--- src/rtl/led_matrix_pkg.sv ---
// led_matrix_pkg: shared sizes and scan-state encoding for the LED matrix controller
package led_matrix_pkg;
    localparam int NUM_ROWS = 16;
    localparam int NUM_COLS = 16;
    localparam int COL_W    = 4;
    localparam int BTN_W    = 3;

    typedef enum logic [2:0] {
        IDLE,
        LOAD,
        SHIFT_LO,
        SHIFT_HI,
        SETTLE,
        DISPLAY
    } scan_state_e;
endpackage

--- src/rtl/btn_debounce.sv ---
// btn_debounce: synchronizes the CPLD button code and accepts it after DEBOUNCE equal frame samples
module btn_debounce
    import led_matrix_pkg::*;
#(
    parameter int DEBOUNCE = 4
) (
    input  logic             clk,
    input  logic             rst_n,
    input  logic             sample,
    input  logic [BTN_W-1:0] code_in,
    output logic [BTN_W-1:0] code,
    output logic             valid
);
    localparam int CNT_W = $clog2(DEBOUNCE + 1);

    logic [BTN_W-1:0] sync1_q, sync2_q;
    logic [BTN_W-1:0] cand_q, cand_d;
    logic [BTN_W-1:0] code_q, code_d;
    logic [CNT_W-1:0] cnt_q, cnt_d;
    logic             valid_q, valid_d;

    always_comb begin
        cand_d  = cand_q;
        cnt_d   = cnt_q;
        code_d  = code_q;
        valid_d = 1'b0;
        if (sample) begin
            cand_d = sync2_q;
            cnt_d  = (sync2_q != cand_q) ? CNT_W'(1) :
                     (cnt_q == CNT_W'(DEBOUNCE)) ? cnt_q : cnt_q + 1'b1;
        end
        if (cnt_d == CNT_W'(DEBOUNCE) && cand_d != code_q) begin
            code_d  = cand_d;
            valid_d = 1'b1;
        end
    end

    always_ff @(posedge clk or negedge rst_n) begin
        if (!rst_n) begin
            sync1_q <= '0;
            sync2_q <= '0;
            cand_q  <= '0;
            cnt_q   <= '0;
            code_q  <= '0;
            valid_q <= 1'b0;
        end else begin
            sync1_q <= code_in;
            sync2_q <= sync1_q;
            cand_q  <= cand_d;
            cnt_q   <= cnt_d;
            code_q  <= code_d;
            valid_q <= valid_d;
        end
    end

    assign code  = code_q;
    assign valid = valid_q;
endmodule

--- src/rtl/led_scan_ctrl.sv ---
// led_scan_ctrl: frame buffer plus column scan FSM that shifts each row word MSB first into the
// CPLD row register, then lights that column for DWELL cycles; debounces buttons once per frame.
module led_scan_ctrl
    import led_matrix_pkg::*;
#(
    parameter int CLK_DIV  = 2,
    parameter int DWELL    = 1024,
    parameter int DEBOUNCE = 4
) (
    input  logic                clk,
    input  logic                rst_n,
    input  logic                enable,
    input  logic                wr_en,
    input  logic [COL_W-1:0]    wr_col,
    input  logic [NUM_ROWS-1:0] wr_data,
    output logic                row_clk,
    output logic                row_data,
    output logic [COL_W-1:0]    column,
    output logic                column_en,
    input  logic [BTN_W-1:0]    button_code_in,
    output logic [BTN_W-1:0]    button_code,
    output logic                button_valid,
    output logic                frame_done
);
    localparam int DIV_W = $clog2(CLK_DIV + 1);
    localparam int DWL_W = $clog2(DWELL + 1);
    localparam int BIT_W = $clog2(NUM_ROWS);

    scan_state_e         state_q, state_d;
    logic [COL_W-1:0]    col_q, col_d;
    logic [COL_W-1:0]    column_q, column_d;
    logic [NUM_ROWS-1:0] shreg_q, shreg_d;
    logic [BIT_W-1:0]    bit_q, bit_d;
    logic [DIV_W-1:0]    div_q, div_d;
    logic [DWL_W-1:0]    dwell_q, dwell_d;
    logic [NUM_ROWS-1:0] fb_q [NUM_COLS];
    logic [NUM_ROWS-1:0] fb_d [NUM_COLS];
    logic                row_clk_q, row_clk_d;
    logic                row_data_q, row_data_d;
    logic                column_en_q, column_en_d;
    logic                frame_done_q, frame_done_d;
    logic                div_done, dwell_done;

    assign div_done   = div_q == DIV_W'(CLK_DIV - 1);
    assign dwell_done = dwell_q == DWL_W'(DWELL - 1);

    always_comb begin
        state_d      = state_q;
        col_d        = col_q;
        column_d     = column_q;
        shreg_d      = shreg_q;
        bit_d        = bit_q;
        div_d        = div_q;
        dwell_d      = dwell_q;
        frame_done_d = 1'b0;
        fb_d         = fb_q;
        if (wr_en) fb_d[wr_col] = wr_data;
        unique case (state_q)
            IDLE: state_d = LOAD;
            LOAD: begin
                shreg_d = fb_q[col_q];
                bit_d   = '0;
                div_d   = '0;
                state_d = SHIFT_LO;
            end
            SHIFT_LO: begin
                div_d   = div_done ? '0 : div_q + 1'b1;
                state_d = div_done ? SHIFT_HI : SHIFT_LO;
            end
            SHIFT_HI: begin
                div_d = div_done ? '0 : div_q + 1'b1;
                if (div_done) begin
                    shreg_d = shreg_q << 1;
                    bit_d   = bit_q + 1'b1;
                    state_d = (bit_q == BIT_W'(NUM_ROWS - 1)) ? SETTLE : SHIFT_LO;
                end
            end
            SETTLE: begin
                column_d = col_q;
                dwell_d  = '0;
                state_d  = DISPLAY;
            end
            DISPLAY: begin
                dwell_d = dwell_q + 1'b1;
                if (dwell_done) begin
                    col_d        = col_q + 1'b1;
                    frame_done_d = col_q == COL_W'(NUM_COLS - 1);
                    state_d      = LOAD;
                end
            end
            default: state_d = IDLE;
        endcase
        // Dropping enable abandons any partial shift and restarts the scan at column 0.
        if (!enable) begin
            state_d      = IDLE;
            col_d        = '0;
            frame_done_d = 1'b0;
        end
        row_clk_d   = state_d == SHIFT_HI;
        row_data_d  = (state_d == SHIFT_LO || state_d == SHIFT_HI) && shreg_d[NUM_ROWS-1];
        column_en_d = state_d == DISPLAY;
    end

    always_ff @(posedge clk or negedge rst_n) begin
        if (!rst_n) begin
            state_q      <= IDLE;
            col_q        <= '0;
            column_q     <= '0;
            shreg_q      <= '0;
            bit_q        <= '0;
            div_q        <= '0;
            dwell_q      <= '0;
            fb_q         <= '{default: '0};
            row_clk_q    <= 1'b0;
            row_data_q   <= 1'b0;
            column_en_q  <= 1'b0;
            frame_done_q <= 1'b0;
        end else begin
            state_q      <= state_d;
            col_q        <= col_d;
            column_q     <= column_d;
            shreg_q      <= shreg_d;
            bit_q        <= bit_d;
            div_q        <= div_d;
            dwell_q      <= dwell_d;
            fb_q         <= fb_d;
            row_clk_q    <= row_clk_d;
            row_data_q   <= row_data_d;
            column_en_q  <= column_en_d;
            frame_done_q <= frame_done_d;
        end
    end

    btn_debounce #(
        .DEBOUNCE(DEBOUNCE)
    ) u_btn (
        .clk    (clk),
        .rst_n  (rst_n),
        .sample (frame_done_q),
        .code_in(button_code_in),
        .code   (button_code),
        .valid  (button_valid)
    );

    assign row_clk    = row_clk_q;
    assign row_data   = row_data_q;
    assign column     = column_q;
    assign column_en  = column_en_q;
    assign frame_done = frame_done_q;
endmodule

--- config.mk ---
export PLATFORM = ihp-sg13g2
export DESIGN_NAME = led_scan_ctrl
export DESIGN_NICKNAME = d
export VERILOG_FILES = /design/src/rtl/led_matrix_pkg.sv /design/src/rtl/btn_debounce.sv /design/src/rtl/led_scan_ctrl.sv
export SDC_FILE = /design/constraint.sdc
export NUM_CORES = 1
export LEC_CHECK = 0
export ABC_AREA = 1
export BUFFER_PORTS_ARGS = -buffer_cell sg13g2_buf_2
export CORE_MARGIN = 18
export CORE_UTILIZATION = 55
export CTS_BUF_LIST = sg13g2_buf_4 sg13g2_buf_8
export DETAILED_ROUTE_END_ITERATION = 7
export PLACE_DENSITY = 0.9
export SYNTH_ARGS = -nofsm -noshare
export SYNTH_HDL_FRONTEND = slang
export SYNTH_HIERARCHICAL = 1
export SYNTH_SLANG_ARGS = --single-unit
export TNS_END_PERCENT = 5
--- constraint.sdc ---
create_clock -name clk -period 1.1 [get_ports clk]
set_input_delay 0.11 -clock clk [delete_from_list [all_inputs] [get_ports clk]]
set_output_delay 0.11 -clock clk [all_outputs]
set_load 0.02 [all_outputs]
# ---- Word-level counts from Yosys, hierarchy flattened
# Index checks and enable logic that the tools add are counted.
dict set report op_classes {
  add_sub_neg 5
  magnitude_cmp 3
  eq_ne 19
  muxes 30
  bitwise 2
  reduce_logical 11
}
# op count
set op_table {}
lappend op_table {{$bwmux W256} 1}
lappend op_table {{$bmux W16 S4} 1}
lappend op_table {{$demux W16 S4} 1}
lappend op_table {{$mux W16} 4}
lappend op_table {{$pmux W16 S2} 1}
lappend op_table {{$mux W3} 8}
lappend op_table {{$pmux W11 S2} 1}
lappend op_table {{$pmux W3 S6} 1}
lappend op_table {{$mux W4} 4}
lappend op_table {{$eq A3 B3 Y1 const B} 5}
lappend op_table {{$eq A3 B2 Y1 const B} 4}
lappend op_table {{$add A11 B1 Y11 const B} 1}
lappend op_table {{$eq A11 B10 Y1 const B} 1}
lappend op_table {{$ge A5 B5 Y1 const B} 2}
lappend op_table {{$not A4 Y5} 2}
lappend op_table {{$add A4 B1 Y4 const B} 2}
lappend op_table {{$eq A4 B4 Y1 const B} 2}
lappend op_table {{$pmux W4 S2} 1}
lappend op_table {{$ne A3 B3 Y1} 2}
lappend op_table {{$reduce_bool A2 Y1} 3}
lappend op_table {{$lt A5 B1 Y1 const B} 1}
lappend op_table {{$mux W1} 5}
lappend op_table {{$ne A2 B1 Y1 const B} 2}
lappend op_table {{$pmux W2 S2} 1}
lappend op_table {{other kinds (11)} 14}
dict set report totals {
  ff_bits 320
  input_bits 27
  out_inout_bits 12
  wordCells 104
}

# ---- Depth between registers and ports, before layout
# Gate-level depths: netlist (run 1).
dict set report logic_depth {
  word_depth 8
  mapped_depth 12
  depth_no_buf 11
}

# ---- Modules after synthesis
# The synthesis (run 1) kept the hierarchy.
# module n_inst cells_per_inst area_each_um2
set modules_own_cells {}
lappend modules_own_cells {led_scan_ctrl 1 1635 25775.3}
lappend modules_own_cells {btn_debounce 1 70 1253.8}

# ---- Worst setup path before layout (run 1)
# No wires, ideal clock.
dict set report synth_timing {
  path_kind {reg2reg}
  start {reg dwell_q[1]}
  end {reg col_q[1]}
  setup_ns 0.118
  arrival_time_ns 0.967
  slack_ns 0.015
  path_stages_with_launch 10
  n_path_buf 1
  path_cell_list {dfrbpq_1 > nand2_2 > nor3_2 > nand4_1 > nor3_2 > nand3_1 > buf_4 > nand2_2 > nand2_1 > nand2_1}
}
dict set report synth_via {
  elab_chain_len 3
}
# element line
set synth_lines {}
lappend synth_lines {{from (decl)} led_scan_ctrl.sv:35} ;# logic [DWL_W-1:0] dwell_q, dwell_d;
lappend synth_lines {{from (signal assigned)} led_scan_ctrl.sv:125} ;# dwell_q <= dwell_d;
lappend synth_lines {{$eq A11 B10 Y1} led_scan_ctrl.sv:45} ;# assign dwell_done = dwell_q == DWL_W'(DWELL - 1);
lappend synth_lines {{$ne A2 B1 Y1 (no line)} --}
lappend synth_lines {{$reduce_and A2 Y1 (no line)} --}
lappend synth_lines {{to (signal assigned)} led_scan_ctrl.sv:120} ;# col_q <= col_d;
lappend synth_lines {{to (decl)} led_scan_ctrl.sv:30} ;# logic [COL_W-1:0] col_q, col_d;
# Every way passes these cells.
# A chain may end at the register's enable or synchronous reset.

# ---- Final worst setup path (run 1)
dict set report layout_timing {
  start {reg col_q[2]}
  end {reg shreg_q[7]}
}
dict set report layout_via {
  elab_chain_len 5
}
# element line
set layout_lines {}
lappend layout_lines {{$not A4 Y5 (not written as such)} led_scan_ctrl.sv:61} ;# shreg_d = fb_q[col_q];
lappend layout_lines {{$bmux W16 S4} led_scan_ctrl.sv:61}
lappend layout_lines {{$mux W16 (not written as such) (2 in a row)} led_scan_ctrl.sv:61}
lappend layout_lines {{$pmux W16 S2} led_scan_ctrl.sv:58} ;# unique case (state_q)
lappend layout_lines {{to (signal assigned)} led_scan_ctrl.sv:122} ;# shreg_q <= shreg_d;
lappend layout_lines {{to (decl)} led_scan_ctrl.sv:32} ;# logic [NUM_ROWS-1:0] shreg_q, shreg_d;
# Every way passes these cells. The select of a mux whose other input is x is not followed.

==> impl_results.md, run 1 <==
- Outcome: complete, but fails checks
- Failing checks: setup timing
- GP Congestion: about 0.49
- DRT antenna net count: 0
- Crit path max fanout: 6
- Worst EP arrival: roughly 1.5 ns
- Cell variety after synth: 26
- # Taps: 0
- Root Driver: buf_8
- Static Leakage: around 1300 nW
- RR Endpoint: shreg_q[7]
- Worst-path clk slew: around 0.030 ns
- Max-cap violations: 0
- Worst hold margin: 0.01698 ns
- Largest net degree at the start of global routing: 9
- Critical path capture point type: flip-flop
- Die Wd: ~260 um
- DP Area: between 20000 and 30000 um2
- Setup violators final: 18
- HPWL Detailed: approximately 44000 um
- Tmin final: around 1.3 ns
- Cell Area, Synth: 27030 um2
- Sw Ratio: 20.34%
- Share of post-route cells with drive strength above 1: ~16%
- Peak VDD IR: around 13 mV
- Reg2reg start: col_q[2]
- Psw: between 6 and 7 mW
- Slew @ Worst Pin: slightly below 0.3 ns
- Yosys Warn Count: 4
- CTS tree: built
- GR Overflow Total: 0
- Design area: about 32000 um2
- Final Hold Viols: 0
- Power Total: about 30 mW
- Initial antenna violation count: 0
- CTS sink count: 320
- Pre-CTS setup slack: -0.5371 ns
- H-tree levels: 3
- Vias in the first global route: roughly 13000
- Synth Instances: between 1500 and 2000
- Post-synthesis sequential area ratio: 58.00%
- Area Overhead vs Synth: 17.48%
- Sequential group share of total power: 65.7%
- Internal power: about 24 mW
- Post-synthesis xor/xnor area fraction: less than 1%
- Clock skew: about 0.0097 ns
- Vias per inst: 7.021
- HP Start: wr_data[4]
- #FFs+latches synth: 320
- Compound-cell area share of the yosys netlist: between 15 and 20%
- RSZ-0062 raised after global routing: yes
- IO Count: 39
- Reg2Reg Depth: 9
- Final worst slack: -0.2052 ns
- Die H: 257.7 um
- Most frequent cells in the layout: nand2_1 (393), dfrbpq_1 (314), o21ai_1 (268), buf_1 (142), a21oi_1 (140)
- Slew Limit Headroom: around nine tenths
- Post-synthesis mux area share: 0%
- F_max: about 770 MHz
- Worst-case clock buffer depth: 3
- Logic gate share of total power: 13.8%
- DR DRC count: 0
- Critical path type: reg -> reg
- Startpoint class of the critical path: flip-flop
- Fin nets: slightly above 2000
- Simple-Gate Fraction of Synth Area: about a fifth
- Row count: 58
- Largest family of logic cells by synthesized area: simple AND/OR/NAND/NOR gates
- Syn nets: 1732
- Clock share of power: between 20% and 30%
- Leading cell type in the layout, fill and taps excluded: nand2_1
- Core area: 48510 um2
- Worst Setup SP: col_q[2]
- First-pass GRT wire length: roughly 94000 um
- Placed insts: 1925
- WL/cell: around 31 um
- FF-to-FF setup slack: -0.21 ns
- Post-Layout Cell Count: about 2000
- Hold WC Path Type: in -> reg
- Layout fillers: ~2100
- Area of the die: roughly 66000 um2
- Final wirelength: roughly 62000 um
- Hold path depth: 3
- Initial core utilization: between 50% and 60%
- Max-fanout violation count: 0
- Required @ worst endpoint: 1.27 ns
- Total Routing Usage GR: a little under an eighth
- Ant diodes: 0
- Cell Pwr Density: around 940 nW/um2
- CTS Buf Count: between 40 and 50
- Slew Viols, Final: 0
- Drt initial violations: ~1100
- Mean area per synthesized cell: ~16 um2
- Drt first pass iters: 5
- Final Cycle Share: 118.7%
- Via count: between 10000 and 15000
- Hold Path End: fb_q[36]
- IO buf count: 38
- Clock latency on the worst-skew pair: a little under 0.3 ns
how the worst max path moves through the flow:
stage | to | slack (ns) | cells past startpoint
floorplan | col_q[1] | 0.01 | 9
global placement | fb_q[163] | -0.06 | 8
detailed placement | shreg_q[2] | -0.54 | 12
CTS | shreg_q[7] | -0.08 | 9
global route | shreg_q[7] | -0.26 | 9
finish | shreg_q[7] | -0.21 | 9
power by group through the flow:
stage	logic, mW	registers (mW)	clock network, mW
after floorplan	2.29	19.3	0
after global placement	3.46	19.5	0
after detailed placement	3.69	19.6	0
final	4.10	19.6	6.11
after CTS	3.86	19.5	6.05
after global routing	4.47	19.7	6.45
state kept, by name (all words and copies together) (netlist names):
name           cells
bit_q              4
state_q            3
dwell_q           11
u_btn/sync2_q      3
u_btn/sync1_q      3
u_btn/cand_q       3
u_btn/code         3
shreg_q           16
frame_done         1
column             4
u_btn/cnt_q        3
u_btn/valid        1
row_clk            1
fb_q             256
column_en          1
col_q              4
div_q              2
row_data           1
cells in the mapped netlist:
cell	count	share of area [%]
nor3_1	16	0.54
o21ai_1	268	9.0
nand4_1	3	0.12
and2_1	1	0.034
nor3_2	2	0.12
and3_1	2	0.094
inv_2	6	0.16
buf_8	2	0.17
nand2_1	401	11
a22oi_1	2	0.080
inv_1	98	2.0
buf_1	99	2.7
nand2b_1	51	1.7
nand2_2	8	0.32
inv_4	1	0.040
dfrbpq_1	320	58
buf_2	20	0.67
buf_4	2	0.11
nor2b_1	19	0.64
nor2_1	87	2.3
a21oi_1	149	5.0
a21o_1	8	0.38
nor2_2	3	0.12
xnor2_1	6	0.32
nand3_1	119	4.0
a221oi_1	12	0.64
cells by family (layout without fill, tap and decap cells):
logic type / count (synthesis) / after routing
XOR/XNOR: 6 / 6
buffers and inverters: 228 / 515
AO/OA/AOI/OAI: 439 / 439
flip-flops: 320 / 320
AND/OR/NAND/NOR: 712 / 712
routing by layer:
| metal | global-route usage, % | wire, um | vias to the layer above |
|---|---|---|---|
| Metal5 | 0 | 183 | - |
| Metal4 | 0.8750 | 6263 | 24 |
| Metal3 | 17.29 | 24950 | 929 |
| Metal2 | 31.13 | 31060 | 6574 |
| Metal1 | - | - | 6459 |
final cells by class:
type | count | area, um2 | share of cell area, %
Sequential cell | 320 | 15690 | 49.40
Multi-Input combinational cell | 1157 | 9921 | 31.24
Timing Repair Buffer | 361 | 4393 | 13.83
Clock buffer | 49 | 1156 | 3.640
Inverter | 105 | 596.9 | 1.880
stage by stage:
stage	util [%]	TNS [ns]
after floorplan	-	0
after global placement	61.65	-0.9913
after detailed placement	61.68	-6.293
after CTS	64.93	-0.6010
after global routing	65.45	-3.289
final	65.45	-1.507
critical path, stage by stage, from the launching register on:
cell,delay (ns)
dfrbpq_2,0.24
buf_8,0.11
buf_16,0.08
buf_16,0.07
buf_8,0.07
o21ai_1,0.15
nand3_1,0.16
a21oi_1,0.14
nand2b_1,0.10
nand3_1,0.06
repair_timing:
item                                    CTS  global route
endpoints found under the setup margin   24            32
cloned                                    0             0
hold buffers                              6             0
gates resized for setup                  41            35
endpoints found under the hold margin     8             0
pin swaps                                13            17
setup buffers                             5             8
Note: power is estimated with default switching activity, not from simulation.
==> run 2, diff against run 1 <==
--- a/config.mk
+++ b/config.mk
@@ -6,12 +6,12 @@
 export NUM_CORES = 1
 export LEC_CHECK = 0
 export ABC_AREA = 1
-export BUFFER_PORTS_ARGS = -buffer_cell sg13g2_buf_2
-export CORE_MARGIN = 18
+export BUFFER_PORTS_ARGS = -buffer_cell sg13g2_buf_1
 export CORE_UTILIZATION = 55
 export CTS_BUF_LIST = sg13g2_buf_4 sg13g2_buf_8
 export DETAILED_ROUTE_END_ITERATION = 7
 export PLACE_DENSITY = 0.9
+export RECOVER_POWER = 50
 export SYNTH_ARGS = -nofsm -noshare
 export SYNTH_HDL_FRONTEND = slang
 export SYNTH_HIERARCHICAL = 1
==> run 2 against run 1 <==
Compared with the run above:
- the flow still finishes with violations (setup timing)
- register-to-register slack about the same
- setup slack better by 0.0060 ns
- global-route usage about the same
==> impl_results.md, run 2 (same netlist as run 1, synthesis figures left out) <==
- Row count: 58 (unchanged)
- Worst hold margin: 0.01670 ns (-0.0002846 ns)
- Share of post-route cells with drive strength above 1: 12.81% (-3.2 points)
- Worst EP arrival: 1.48 ns (about the same)
- Area of the multi-input gates: 9967 um2 (+0.46%)
- Initial core utilization: 55.71% (unchanged)
- Worst-path clk slew: 0.04 ns (about the same)
- First-pass GRT wire length: 93970 um (+0.29%)
- Area Overhead vs Synth: 16.45%
- WL/cell: 32.60 um (+4.0%)
- Cell Pwr Density: 951.4 nW/um2 (+1.4%)
- DRT Metal2 WL: 31740 um (+2.2%)
- GP Congestion: 0.4829 (-1.6%)
- Pre-CTS setup slack: -0.1465 ns (+0.3907 ns)
- Final worst slack: -0.1992 ns (+0.006030 ns)
- Metal2 Usage GRT: 30.97% (-0.16 points)
- Routed wire length on Metal4: 7596 um (+21%)
- Clock skew: 0.01403 ns (+0.004352 ns)
- Vias in the first global route: 13310 (+1.1%)
- Drt first pass iters: 5 (unchanged)
- HPWL Detailed: 43560 um (-0.56%)
- Tmin final: 1.299 ns (-0.006030 ns)
- Static Leakage: 1318 nW (+0.22%)
- Slew @ Worst Pin: 0.3077 ns (+0.01302 ns)
- Drt initial violations: 1467 (+28%)
- Max-cap violations: 0 (unchanged)
- F_max: 769.7 MHz (+0.46%)
- IO Count: 39 (unchanged)
- Largest regs: fb_q x256, shreg_q x16, dwell_q x11
- CTS sink count: 320 (unchanged)
- Startpoint class of the critical path: flip-flop
- IO buf count: 38 (unchanged)
- DRT antenna net count: 0 (unchanged)
- Most frequent cells in the layout: nand2_1 (388), dfrbpq_1 (315), o21ai_1 (268), buf_1 (229), a21oi_1 (135)
- DR DRC count: 0 (unchanged)
- Final wirelength: 65390 um (+4.7%)
- Total Routing Usage GR: 11.97% (+0.029 points)
- Required @ worst endpoint: 1.28 ns (about the same)
- HP Start: wr_data[10]
- Power Total: 29.94 mW (+0.50%)
- Worst Setup SP: col_q[2]
- Leading cell type in the layout, fill and taps excluded: nand2_1
- Core area: 48510 um2 (unchanged)
- Worst-case clock buffer depth: 3 (unchanged)
- Clock latency on the worst-skew pair: 0.29 ns (about the same)
- Max FFs per register: 256 (unchanged)
- Fin nets: 2035 (+0.69%)
- Final Cycle Share: 118.1% (-0.55 points)
- Die H: 256.7 um (-0.39%)
- Fin util: 64.88% (-0.58 points)
- Final Hold Viols: 0 (unchanged)
- Biggest register: fb_q
- Largest net degree at the start of global routing: 9 (unchanged)
- Sequential cell area: 15690 um2 (about the same)
- Via count: 14470 (+3.4%)
- Max-fanout violation count: 0 (unchanged)
- Crit path max fanout: 8 (+2)
- Layout fillers: 2146 (+0.42%)
- Layer with the highest usage: Metal2
- GR Overflow Total: 0 (unchanged)
- CTS Buf Count: 49 (unchanged)
- Metal3 WL post-DR: 25820 um (+3.5%)
- Ant diodes: 0 (unchanged)
- # Taps: 0 (unchanged)
- Vias per inst: 7.212 (+2.7%)
- Slew Viols, Final: 0 (unchanged)
- Peak VDD IR: 15.19 mV (+15%)
- H-tree levels: 3 (unchanged)
- CTS tree: built
- Root Driver: buf_8
- Reg2reg start: col_q[2]
- Grt Metal3 use: 17.33% (+0.040 points)
- Critical path capture point type: flip-flop
- Design area: 31470 um2 (-0.88%)
- Grt Metal4 use: 1.078% (+0.20 points)
- Die Wd: 256.7 um (-0.39%)
- Critical path type: reg -> reg
- DP Area: 29630 um2 (-0.99%)
- Setup violators final: 25 (+7)
- Area of the die: 65890 um2 (-0.77%)
- Initial antenna violation count: 0 (unchanged)
- Failing checks: setup timing
- Outcome: complete, but fails checks
- Hold WC Path Type: in -> reg
- RSZ-0062 raised after global routing: yes
- Slew Limit Headroom: 87.73% (-0.52 points)
==> run 2: changes by cell type in the layout (fill, tap and decap cells not counted), moves of 2 or more <==
cell and delta:
buf_1 +87, buf_2 -49, buf_4 -13, a21oi_1 -5, a21oi_2 +5, buf_8 -5, nand2_1 -5, nand2_2 +5
buf_16 -4, dlygate4sd3_1 -2, nor2_1 -2, nor2_2 +2
==> run 2: cell type report <==
type,instances,area share [%]
sequential,320,49.84
multi-input combinational,1157,31.67
timing repair buffer,375,12.90
clock buffer,49,3.672
inverter,105,1.931
==> run 2: critical path, stage by stage (launching register included) <==
cell      delay [ns]
dfrbpq_2        0.22
buf_8           0.10
buf_8           0.08
buf_4           0.11
buf_4           0.12
a21oi_1         0.11
o21ai_1         0.06
nand3_1         0.14
nand3_1         0.07
nand2_1         0.07
nand2_1         0.04
nand3_1         0.06
==> run 2: power by group <==
part	internal [mW]	switching, mW	total, mW
logic	1.71	2.42	4.13
registers	18.7	0.950	19.6
clock network	3.29	2.90	6.19
==> run 2: worst paths after layout <==
| check | to | slack, ns | cells after the start |
|---|---|---|---|
| min in group asynchronous | fb_q[62] | 0.35 | 3 |
| hold reg to reg | u_btn/sync2_q[0] | 0.20 | 0 |
| hold / removal | fb_q[42] | 0.02 | 3 |
| setup reg to reg | shreg_q[1] | -0.20 | 11 |
| max in group asynchronous | fb_q[215] | 0.06 | 5 |
| setup / recovery | shreg_q[1] | -0.20 | 11 |
==> run 2: routing by layer <==
layer	vias up	share of wire, %
Metal5	-	0.35
Metal4	35	12
Metal3	1124	39
Metal2	6807	49
Metal1	6501	-
==> run 2: metrics by stage <==
step	setup TNS, ns	cells
finish	-1.867	2006
global route	-3.990	2006
CTS	-0.8660	1998
detailed placement	-1.921	1944
global placement	-0.5009	1944
floorplan	0	1705
==> run 2: what timing repair did <==
action,4_1_cts,5_1_grt
hold buffers,4,0
endpoints found under the hold margin,4,0
resized for setup,60,63
setup buffers,1,8
pin swaps,12,24
endpoints found under the setup margin,27,33
